`config.mk`:
```
export PLATFORM = asap7
export DESIGN_NAME = vga_timing_ctrl
export DESIGN_NICKNAME = d
export VERILOG_FILES = /design/src/rtl/vga_pkg.sv /design/src/rtl/vga_timing_ctrl_pixel_tick_gen.sv /design/src/rtl/vga_timing_ctrl.sv
export SDC_FILE = /design/constraint.sdc
export NUM_CORES = 1
export LEC_CHECK = 0
export ABC_AREA = 1
export BUFFER_PORTS_ARGS = -buffer_cell BUFx2_ASAP7_75t_R
export CAP_MARGIN = 20
export CORE_ASPECT_RATIO = 0.9
export CORE_UTILIZATION = 33
export CORNER = BC
export DETAILED_ROUTE_END_ITERATION = 16
export PLACE_DENSITY_LB_ADDON = 0.12
export SETUP_SLACK_MARGIN = 50.0
export SLEW_MARGIN = 20
export SYNTH_ARGS = -nofsm -noshare
export SYNTH_HDL_FRONTEND = slang
export SYNTH_SLANG_ARGS = --single-unit
```
`constraint.sdc`:
```
# times in ps, capacitances in fF
create_clock -name clk -period 316 [get_ports clk]
set_input_delay 47.4 -clock clk [delete_from_list [all_inputs] [get_ports clk]]
set_output_delay 47.4 -clock clk [all_outputs]
set_load 2 [all_outputs]
```
`src/rtl/vga_pkg.sv`:
```
// Timing constants for the 640x480@60 Hz raster controller.
// Holds the default region lengths, the derived totals and sync
// boundaries, and the counter type shared by the controller files.
package vga_pkg;

  localparam int VGA_CLK_DIV   = 4;

  localparam int VGA_H_VISIBLE = 640;
  localparam int VGA_H_FP      = 16;
  localparam int VGA_H_SYNC    = 96;
  localparam int VGA_H_BP      = 48;

  localparam int VGA_V_VISIBLE = 480;
  localparam int VGA_V_FP      = 10;
  localparam int VGA_V_SYNC    = 2;
  localparam int VGA_V_BP      = 33;

  localparam int VGA_H_TOTAL   = VGA_H_VISIBLE + VGA_H_FP + VGA_H_SYNC + VGA_H_BP;
  localparam int VGA_V_TOTAL   = VGA_V_VISIBLE + VGA_V_FP + VGA_V_SYNC + VGA_V_BP;

  localparam int VGA_H_SYNC_START = VGA_H_VISIBLE + VGA_H_FP;
  localparam int VGA_H_SYNC_END   = VGA_H_SYNC_START + VGA_H_SYNC - 1;
  localparam int VGA_V_SYNC_START = VGA_V_VISIBLE + VGA_V_FP;
  localparam int VGA_V_SYNC_END   = VGA_V_SYNC_START + VGA_V_SYNC - 1;

  localparam int VGA_H_SYNC_WIDTH = VGA_H_SYNC;
  localparam int VGA_V_SYNC_WIDTH = VGA_V_SYNC;

  typedef logic [9:0] cnt_t;

  // Converts a region boundary (in pixels or lines) to counter width.
  function automatic cnt_t to_cnt(input int value);
    return cnt_t'(value);
  endfunction

endpackage

```
`src/rtl/vga_timing_ctrl_pixel_tick_gen.sv`:
```
// pixel_tick_gen: clock-enable divider producing the pixel rate.
// Ports:
//   clk     in  system clock
//   reset_n in  asynchronous active-low reset
//   en      in  run enable; low freezes the divider
//   tick    out high during the last system clock of each pixel period
// CLK_DIV must be at least 2.
module pixel_tick_gen
  import vga_pkg::*;
#(
  parameter int CLK_DIV = VGA_CLK_DIV
) (
  input  logic clk,
  input  logic reset_n,
  input  logic en,
  output logic tick
);

  localparam int W = $clog2(CLK_DIV);
  localparam logic [W-1:0] DIV_LAST = W'(CLK_DIV - 1);

  logic [W-1:0] div_cnt;

  // Combinational so the counters see the tick in the same clock the
  // divider reaches its last count.
  assign tick = en && (div_cnt == DIV_LAST);

  always_ff @(posedge clk or negedge reset_n) begin
    if (!reset_n) begin
      div_cnt <= '0;
    end else if (en) begin
      div_cnt <= tick ? '0 : div_cnt + 1'b1;
    end
  end

endmodule

```
`src/rtl/vga_timing_ctrl.sv`:
```
// vga_timing_ctrl: raster timing generator for 640x480@60 Hz VGA.
// Ports:
//   clk         in  system clock (100 MHz)
//   reset_n     in  asynchronous active-low reset
//   en          in  run enable; low freezes divider, counters, outputs
//   p_tick      out one-clk pulse on the first clock of each new pixel
//   h_sync      out horizontal sync, active-low
//   v_sync      out vertical sync, active-low
//   DE          out display enable (visible area)
//   x_pixel     out horizontal position of the presented pixel
//   y_pixel     out vertical position of the presented pixel
//   line_start  out one-clk pulse when x_pixel becomes 0
//   frame_start out one-clk pulse when (x_pixel, y_pixel) becomes (0,0)
//   frame_cnt   out 16-bit frame counter (only with VGA_FRAME_CNT_EN)
// Optional feature macro: VGA_FRAME_CNT_EN adds the frame_cnt port.
module vga_timing_ctrl
  import vga_pkg::*;
#(
  parameter int CLK_DIV   = VGA_CLK_DIV,
  parameter int H_VISIBLE = VGA_H_VISIBLE,
  parameter int H_FP      = VGA_H_FP,
  parameter int H_SYNC    = VGA_H_SYNC,
  parameter int H_BP      = VGA_H_BP,
  parameter int V_VISIBLE = VGA_V_VISIBLE,
  parameter int V_FP      = VGA_V_FP,
  parameter int V_SYNC    = VGA_V_SYNC,
  parameter int V_BP      = VGA_V_BP
) (
  input  logic       clk,
  input  logic       reset_n,
  input  logic       en,
  output logic       p_tick,
  output logic       h_sync,
  output logic       v_sync,
  output logic       DE,
  output logic [9:0] x_pixel,
  output logic [9:0] y_pixel,
  output logic       line_start,
  output logic       frame_start
`ifdef VGA_FRAME_CNT_EN
  ,
  output logic [15:0] frame_cnt
`endif
);

  localparam cnt_t H_LAST     = to_cnt(H_VISIBLE + H_FP + H_SYNC + H_BP - 1);
  localparam cnt_t V_LAST     = to_cnt(V_VISIBLE + V_FP + V_SYNC + V_BP - 1);
  localparam cnt_t H_VIS      = to_cnt(H_VISIBLE);
  localparam cnt_t V_VIS      = to_cnt(V_VISIBLE);
  localparam cnt_t HS_FIRST   = to_cnt(H_VISIBLE + H_FP);
  localparam cnt_t HS_LAST    = to_cnt(H_VISIBLE + H_FP + H_SYNC - 1);
  localparam cnt_t VS_FIRST   = to_cnt(V_VISIBLE + V_FP);
  localparam cnt_t VS_LAST    = to_cnt(V_VISIBLE + V_FP + V_SYNC - 1);

  logic tick;
  cnt_t h_cnt;
  cnt_t v_cnt;
  logic h_zero;
  logic v_zero;
  logic hs_active;
  logic vs_active;
  logic de_next;

  pixel_tick_gen #(
    .CLK_DIV(CLK_DIV)
  ) u_tick_gen (
    .clk     (clk),
    .reset_n (reset_n),
    .en      (en),
    .tick    (tick)
  );

  // Decode of the pre-increment counters; the output registers load this,
  // so every output lags h_cnt/v_cnt by one pixel.
  assign h_zero    = (h_cnt == '0);
  assign v_zero    = (v_cnt == '0);
  assign hs_active = (h_cnt >= HS_FIRST) && (h_cnt <= HS_LAST);
  assign vs_active = (v_cnt >= VS_FIRST) && (v_cnt <= VS_LAST);
  assign de_next   = (h_cnt < H_VIS) && (v_cnt < V_VIS);

  always_ff @(posedge clk or negedge reset_n) begin
    if (!reset_n) begin
      h_cnt       <= '0;
      v_cnt       <= '0;
      x_pixel     <= '0;
      y_pixel     <= '0;
      h_sync      <= 1'b1;
      v_sync      <= 1'b1;
      DE          <= 1'b0;
      p_tick      <= 1'b0;
      line_start  <= 1'b0;
      frame_start <= 1'b0;
    end else begin
      p_tick      <= tick;
      line_start  <= tick && h_zero;
      frame_start <= tick && h_zero && v_zero;
      if (tick) begin
        x_pixel <= h_cnt;
        y_pixel <= v_cnt;
        h_sync  <= !hs_active;
        v_sync  <= !vs_active;
        DE      <= de_next;
        if (h_cnt == H_LAST) begin
          h_cnt <= '0;
          v_cnt <= (v_cnt == V_LAST) ? '0 : v_cnt + 1'b1;
        end else begin
          h_cnt <= h_cnt + 1'b1;
        end
      end
    end
  end

`ifdef VGA_FRAME_CNT_EN
  // Advances on the same edge that raises frame_start; wraps naturally.
  always_ff @(posedge clk or negedge reset_n) begin
    if (!reset_n) begin
      frame_cnt <= '0;
    end else if (tick && h_zero && v_zero) begin
      frame_cnt <= frame_cnt + 16'd1;
    end
  end
`endif

endmodule

```
==> impl_metrics.yaml, run 1 <==
worst_setup_path:
  critPathBufInv: 1
  end_kind: "flop"
  crit_cells: 6
  path_class: "reg -> reg"
  cp-start-kind: "flop"
  arrival_ps: 252
  cp_slowest_stage_delay_ps: 52
  critPathMaxFanout: 17
  crit_required_ps: 347
  regToRegSetupSlack_ps: 95
  reg2reg_from: "u_tick_gen.div_cnt[0]"
  reg2regPathDepth: 6
  path_delay_family: "simple AND/OR/NAND/NOR gates"
  crit_chain: "NOR2x1 > NAND2x2 > NOR2x2 > INVx2 > NAND2x1 > NAND2x1"
  cpMostUsedCell: "NAND2x1"
  reg2reg_to: "v_cnt[7]"
  critical-path-slowest-cell: "DFFASRHQNx1"
routing:
  drcViolationCount: 0
  wl_um: 619
  vias: 2226
  first_iter_violations: 58
  wl_per_cell_um: 1.51
  viasPerCell: 5.44
  ant_nets: 0
  drt_pass1_iterations: 3
layout:
  final_nets: 337
  synthToLayoutAreaGrowth_pct: 15.6
  design_area_um2: 44.1
  diodes: 0
  drive_above_1_share: 0.233
sta:
  period_share: 0.699
  slew_viol_final: 0
  slew_headroom: 0.647
  worst_slack_ps: 95.0
  hold_viol: 0
  worstMarginPinSlew_ps: 113
  rsz0062_at_grt: "no"
  fin_setup_tns_ps: 0
  period_needed_ps: 221
  fmax_ghz: 4.52
  setup_viol: 0
  skew_ps: 3.83
cts:
  post_cts_resized: 0
  cts_max_level: 2
  insertion_delay_ps: 45
  numCtsBuffers: 5
  cts_tree: "done"
  clk_pin_slew_ps: 23
  cts_sinks: 48
  hold_buffers: 0
  clockBufferDepth: 2
  cts_root_buffer: "BUFx4"
  postCtsSetupBuffers: 0
synthesis:
  yosys_warnings: 1
  synth_seq_area_share: 0.477
  synth_top_cell_area_share: 0.477
  synth.largest_area_cell: "DFFASRHQNx1"
  ys_seq_elements: 48
  yosys.cell_count.top_type: "DFFASRHQNx1"
  syn_area_per_cell_um2: 0.144
  synth_cell_type_count: 27
  synthCells: 265
  synth_commonest_cells: "48 x DFFASRHQNx1, 44 x INVx1, 35 x NOR2x1, 23 x AO21x1"
  synth_ff_type: "DFFASRHQNx1"
  syn_area_um2: 38.1
  synthArstFlopShare: 1.00
  synth.area.top_cells: "DFFASRHQNx1 48%, NOR2x1 8.0%, AO21x1 5.3%"
power:
  power.leakage_nw: 22.0
  power_mw: 0.736
  vdd_ir_drop_max_uv: 6500
  power_density_mw_per_mm2: 16700
min_path:
  hp-class: "in -> async"
placement:
  dp_hpwl_um: 467
  io_buffers: 28
  post_dp_cell_area_um2: 43.2
  dpl_worst_slack_ps: 99.5
  gpl.final_weighted_congestion: 0.569
global_route:
  grt_usage: 0.0500
  grt.overflow.total: 0
  grt_max_degree: 34
  grt_pass1_wl_um: 1030
  grt_pass1_vias: 2017
floorplanning:
  dieArea_um2: 163
  die_h_um: 12.2
  core_um2: 113
  fp.dieW_um: 13.3
  start_util: 0.338
  core.rowCount: 37
  pin_count: 29
job:
  maxCapViolations: 0
status:
  status: "complete, no violations"
[per-layer routing]
metal  track usage  vias to the layer above  wire length (um)
M1               -                      897                 -
M2           0.130                     1248               298
M3          0.0838                       67               262
M4          0.0183                       14                42
M5          0.0163                        0                17
M6               0                        0                 0
M7               0                        -                 0
[through the flow]
| step | instances | hold WS, ps | utilization |
|---|---|---|---|
| 5_1_grt | 409 | 20.2 | 0.391 |
| 6_report | 409 | 18.1 | 0.391 |
| 3_5_place_dp | 401 | 40.3 | 0.383 |
| 2_1_floorplan | 312 | 21.6 | - |
| 4_1_cts | 409 | 20.4 | 0.391 |
| 3_3_place_gp | 401 | 40.3 | 0.383 |
[power by group]
part | switching, mW | internal, mW | total [mW] | leakage, nW
Combinational | 0.148 | 0.127 | 0.275 | 15.8
Sequential | 0.0399 | 0.279 | 0.319 | 5.50
Clock | 0.0787 | 0.0632 | 0.142 | 0.723
Total | 0.266 | 0.470 | 0.736 | 22.0
[final cells by class]
cell class,count,area (um^2)
clock buffers,6,0.744
clock inverters,2,0.160
fillers,585,68.7
inverters,46,2.04
multi-input cells,155,16.4
flip-flops and latches,48,18.2
well taps,74,2.16
tie cells,48,2.10
repair buffers,30,2.27
[cells in the final DEF, fill, tap and decap left out, types with 3 or more instances in the layout]
cell / instances
AND2x2: 9
AND3x1: 13
AND4x1: 3
AO21x1: 23
AOI21x1: 6
BUFx2: 28
BUFx4: 5
DFFASRHQNx1: 48
INVx1: 44
NAND2x1: 15
NAND2x2: 9
NAND3x1: 3
NOR2x1: 35
NOR2x2: 3
OA21x2: 3
OAI21x1: 15
TIEHIx1: 48
XOR2x2: 11
[worst max path at each step]
| stage | endpoint | startpoint |
|---|---|---|
| 2_1_floorplan | v_cnt[7] | h_cnt[0] |
| 3_3_place_gp | v_cnt[7] | h_cnt[4] |
| 3_5_place_dp | v_cnt[7] | u_tick_gen.div_cnt[0] |
| 4_1_cts | v_cnt[7] | u_tick_gen.div_cnt[0] |
| 5_1_grt | v_cnt[7] | u_tick_gen.div_cnt[0] |
| 6_report | v_cnt[7] | u_tick_gen.div_cnt[0] |
[state kept, by name (all words and copies together), names as in the netlist]
signal / flops
h_cnt: 10
frame_start: 1
h_sync: 1
x_pixel: 10
u_tick_gen.div_cnt: 2
DE: 1
v_sync: 1
p_tick: 1
y_pixel: 10
v_cnt: 10
line_start: 1
[cells by family (layout without fill, tap and decap cells)]
family | count (synthesis) | in the layout | synth area share
compound gates | 48 | 48 | 0.129
xor+xnor | 14 | 14 | 0.0593
buf+inv | 61 | 84 | 0.0918
flops | 48 | 48 | 0.477
other cells | 1 | 48 | 0.00115
simple gates | 93 | 93 | 0.242
Power figures use the tool's default switching activity.
==> run 2, diff against run 1 <==
clock period = 180 ps   (was 316 ps; I/O delays follow)
==> impl_metrics.yaml, run 2 (synthesis results as in run 1) <==
sta:
  hold_viol: 0
  setup_viol: 0
  slew_headroom: 0.705
  skew_ps: 3.06
  rsz0062_at_grt: "yes"
  slew_viol_final: 0
  period_share: 0.941
  fmax_ghz: 5.90
  worstMarginPinSlew_ps: 94.4
  period_needed_ps: 169
  worst_slack_ps: 10.6
global_route:
  grt.overflow.total: 0
  grt_pass1_wl_um: 1200
  grt_max_degree: 27
  grt_usage: 0.0579
  grt_pass1_vias: 2519
cts:
  cts_tree: "done"
  clockBufferDepth: 2
  clk_pin_slew_ps: 21
  insertion_delay_ps: 44
  cts_max_level: 2
  numCtsBuffers: 5
  cts_sinks: 48
  cts_root_buffer: "BUFx4"
worst_setup_path:
  critical-path-slowest-cell: "DFFASRHQNx1"
  cpMostUsedCell: "NOR2x2"
  path_delay_family: "simple AND/OR/NAND/NOR gates"
  crit_required_ps: 210
  critPathMaxFanout: 6
  regToRegSetupSlack_ps: 11
  crit_chain: "NOR2x2 > NAND2x2 > NOR2x2 > NAND2x2 > NOR2x2 > BUFx6f > OAI21x1 > NAND2x1"
  critPathBufInv: 1
  reg2reg_to: "v_cnt[7]"
  cp-start-kind: "flop"
  reg2reg_from: "h_cnt[0]"
  arrival_ps: 200
  cp_slowest_stage_delay_ps: 52
  path_class: "reg -> reg"
  reg2regPathDepth: 8
  end_kind: "flop"
status:
  status: "complete, no violations"
routing:
  first_iter_violations: 35
  drcViolationCount: 0
  vias: 2562
  drt_pass1_iterations: 2
  wl_um: 719
  wl_per_cell_um: 1.52
  ant_nets: 0
  viasPerCell: 5.42
layout:
  final_cell_mix: "75 x BUFx3, 48 x DFFASRHQNx1, 48 x TIEHIx1, 43 x INVx1"
  design_area_um2: 53.1
  drive_above_1_share: 0.419
  synthToLayoutAreaGrowth_pct: 39.2
  fin_cells: 473
  final_nets: 401
  final_common_cell: "BUFx3"
  diodes: 0
placement:
  io_buffers: 28
  dpl_worst_slack_ps: -1.83
  post_dp_cell_area_um2: 46.2
  dp_hpwl_um: 521
  gpl.final_weighted_congestion: 0.548
  dp_cells: 425
floorplanning:
  dieArea_um2: 163
  pin_count: 29
  start_util: 0.338
  die_h_um: 12.2
  core.rowCount: 37
  core_um2: 113
  fp.dieW_um: 13.3
job:
  maxCapViolations: 0
min_path:
  hold_depth: 2
  hp-class: "in -> reg"
  min_to: "u_tick_gen.div_cnt[0]"
  min_from: "en"
power:
  power_density_mw_per_mm2: 30400
  power.leakage_nw: 33.4
  vdd_ir_drop_max_uv: 13800
[run 2: metal layers]
| layer | wire, um | part of all wire | GRT usage | vias to the layer above |
|---|---|---|---|---|
| M7 | 0 | 0 | 0 | - |
| M6 | 0 | 0 | 0 | 0 |
| M5 | 23 | 0.032 | 0.0186 | 0 |
| M4 | 37 | 0.051 | 0.0154 | 22 |
| M3 | 337 | 0.47 | 0.110 | 72 |
| M2 | 321 | 0.45 | 0.141 | 1444 |
| M1 | - | - | - | 1024 |
[run 2: worst register-to-register path: cells and delay by family (launching register included)]
kind                   cells  stage delay (ps)
and+or+nand+nor            6               73
DFF                        1               52
AOI/OAI and AO/OA          1               11
buffers and inverters      1               21
[run 2: power by group]
part,internal [mW],switching [mW]
registers,0.490,0.0498
clock network,0.120,0.132
logic,0.455,0.364
total,1.07,0.546
[run 2: area by class of cell]
cell class,count,area [um^2]
tie cells,48,2.10
clock inverters,1,0.0729
inverters,46,2.07
flip-flops and latches,48,18.2
repair buffers,94,9.70
fillers,614,59.7
well taps,74,2.16
clock buffers,7,0.860
multi-input cells,155,17.9
[run 2: worst max-delay path by stage]
stage	startpoint	to	slack (ps)	depth (start not counted)
global route	h_cnt[1]	v_cnt[0]	4	8
global placement	u_tick_gen.div_cnt[1]	h_cnt[5]	0.5	6
CTS	h_cnt[0]	v_cnt[7]	12	8
finish	h_cnt[0]	v_cnt[7]	11	8
detailed placement	u_tick_gen.div_cnt[1]	h_cnt[5]	-2	6
floorplan	h_cnt[0]	v_cnt[5]	8	7
[run 2: through the flow]
step	utilization	hold slack [ps]	total power, mW	setup TNS, ps
after global routing	0.471	3.73	1.67	0
final	0.471	4.36	1.61	0
after detailed placement	0.409	40.8	1.13	-1.83
after global placement	0.409	40.2	1.13	0
after CTS	0.452	4.43	1.54	0
after floorplan	-	1.21	0.995	0
[run 2: repair_timing]
item	4_1_cts	5_1_grt
setup buffers	25	12
hold buffers	1	0
cloned	2	0
pin swaps	13	16
setup endpoints to repair	71	71
hold endpoints to repair	22	0
gates resized for setup	46	20
==> run 3, diff against run 2 <==
CORE_MARGIN = 0.75   (was unset)
CORE_UTILIZATION = 45   (was 33)
==> impl_metrics.yaml, run 3 (synthesis results as in run 1) <==
floorplanning:
  core.rowCount: 32
  start_util: 0.457
  dieArea_um2: 115
  pin_count: 29
  die_h_um: 10.2
  fp.dieW_um: 11.2
  core_um2: 83.5
layout:
  final_cell_mix: "87 x BUFx3, 48 x DFFASRHQNx1, 48 x TIEHIx1, 42 x INVx1, 23 x AO21x1"
  final_nets: 413
  synthToLayoutAreaGrowth_pct: 40.3
  final_common_cell: "BUFx3"
  final_util: 0.641
  drive_above_1_share: 0.431
  fillers: 444
  diodes: 0
routing:
  wl_um: 727
  viasPerCell: 5.67
  vias: 2691
  wl_per_cell_um: 1.53
  wl_m3_um: 341
  routed-wl-m4_um: 57
  drt_pass1_iterations: 3
  drcViolationCount: 0
  ant_nets: 0
  first_iter_violations: 46
  m2Wirelength_um: 311
job:
  maxCapViolations: 0
global_route:
  grt_max_degree: 29
  grt_pass1_vias: 2413
  grt_pass1_wl_um: 1150
  grt.overflow.total: 0
  grt_usage: 0.0811
sta:
  setup_viol: 0
  period_share: 0.932
  rsz0062_at_grt: "yes"
  hold_viol: 0
  worstMarginPinSlew_ps: 99.7
  slew_headroom: 0.688
  fin_setup_tns_ps: 0
  slew_viol_final: 0
  period_needed_ps: 168
  fmax_ghz: 5.96
  skew_ps: 5.21
  fin_hold_ws_ps: 4.85
status:
  status: "complete, no violations"
worst_setup_path:
  end_kind: "flop"
  cp-start-kind: "flop"
  path_class: "reg -> reg"
  critPathMaxFanout: 6
  arrival_ps: 200
  crit_required_ps: 212
cts:
  clk_pin_slew_ps: 34
  clockBufferDepth: 2
  cts_root_buffer: "BUFx2"
  cts_sinks: 48
  insertion_delay_ps: 43
  numCtsBuffers: 5
  cts_tree: "done"
  cts_max_level: 2
power:
  power_mw: 1.63
  power_density_mw_per_mm2: 30400
  power.leakage_nw: 34.1
  vdd_ir_drop_max_uv: 13200
min_path:
  hp-class: "in -> reg"
placement:
  io_buffers: 28
  gpl.final_weighted_congestion: 0.561
  dp_hpwl_um: 508
[run 3: cell types whose count changed in the layout (fill, tap and decap cells not counted), moves of 2 or more]
cell and change:
BUFx2 +5, AND3x1 +2, BUFx4 -5, BUFx3 +12
[run 3: report_power, final]
part	internal (mW)	switching, mW	leakage [nW]
sequential	0.490	0.0489	5.50
combinational	0.498	0.381	28.1
clock	0.0719	0.138	0.500
[run 3: what timing repair did]
item | in CTS | in global routing
pin swaps | 14 | 4
endpoints found under the hold margin | 20 | 0
setup endpoints to repair | 72 | 72
gates resized for setup | 49 | 10
hold buffers | 1 | 0
gates cloned | 3 | 0
setup buffers | 36 | 11
[run 3: cell type report]
cell class,instances,area [um^2],area share
Sequential cell,48,18.2,0.340
Multi-Input combinational cell,155,17.8,0.333
Timing Repair Buffer,106,10.7,0.201
Tie cell,48,2.10,0.0392
Inverter,46,2.08,0.0390
Tap cell,64,1.87,0.0349
Clock buffer,6,0.539,0.0101
Clock inverter,2,0.175,0.00327
[run 3: metrics by stage]
| step | cells | area, um^2 | worst slack (ps) |
|---|---|---|---|
| 5_1_grt | 475 | 53.5 | 4.27 |
| 2_1_floorplan | 312 | 41.6 | 8.36 |
| 6_report | 475 | 53.5 | 12.2 |
| 4_1_cts | 464 | 51.8 | 11.8 |
| 3_5_place_dp | 416 | 45.9 | 6.48 |
| 3_3_place_gp | 416 | 45.9 | 10.9 |
[run 3: worst max-delay path: stages, from the launching register on]
cell and delay, ps:
DFFASRHQNx1 48, BUFx3 22, NOR2x1 13, AND3x1 32
NAND2x1 15, NAND2x1 10, AND3x1 18
[run 3: path summary, 6_finish.rpt]
kind	start	endpoint	slack, ps	depth (start not counted)
max	h_cnt[5]	h_cnt[8]	12	6
min reg2reg	x_pixel[2]	x_pixel[2]	50	2
max reg2reg	h_cnt[5]	h_cnt[8]	12	6
min	en	u_tick_gen.div_cnt[0]	5	2
max in group asynchronous	reset_n	x_pixel[7]	114	3
min in group asynchronous	reset_n	v_cnt[5]	6	2
[run 3: per-layer routing]
metal | share of wire | track usage
M2 | 0.43 | 0.203
M7 | 0 | 0
M6 | 0 | 0
M5 | 0.023 | 0.0175
M4 | 0.078 | 0.0185
M3 | 0.47 | 0.157
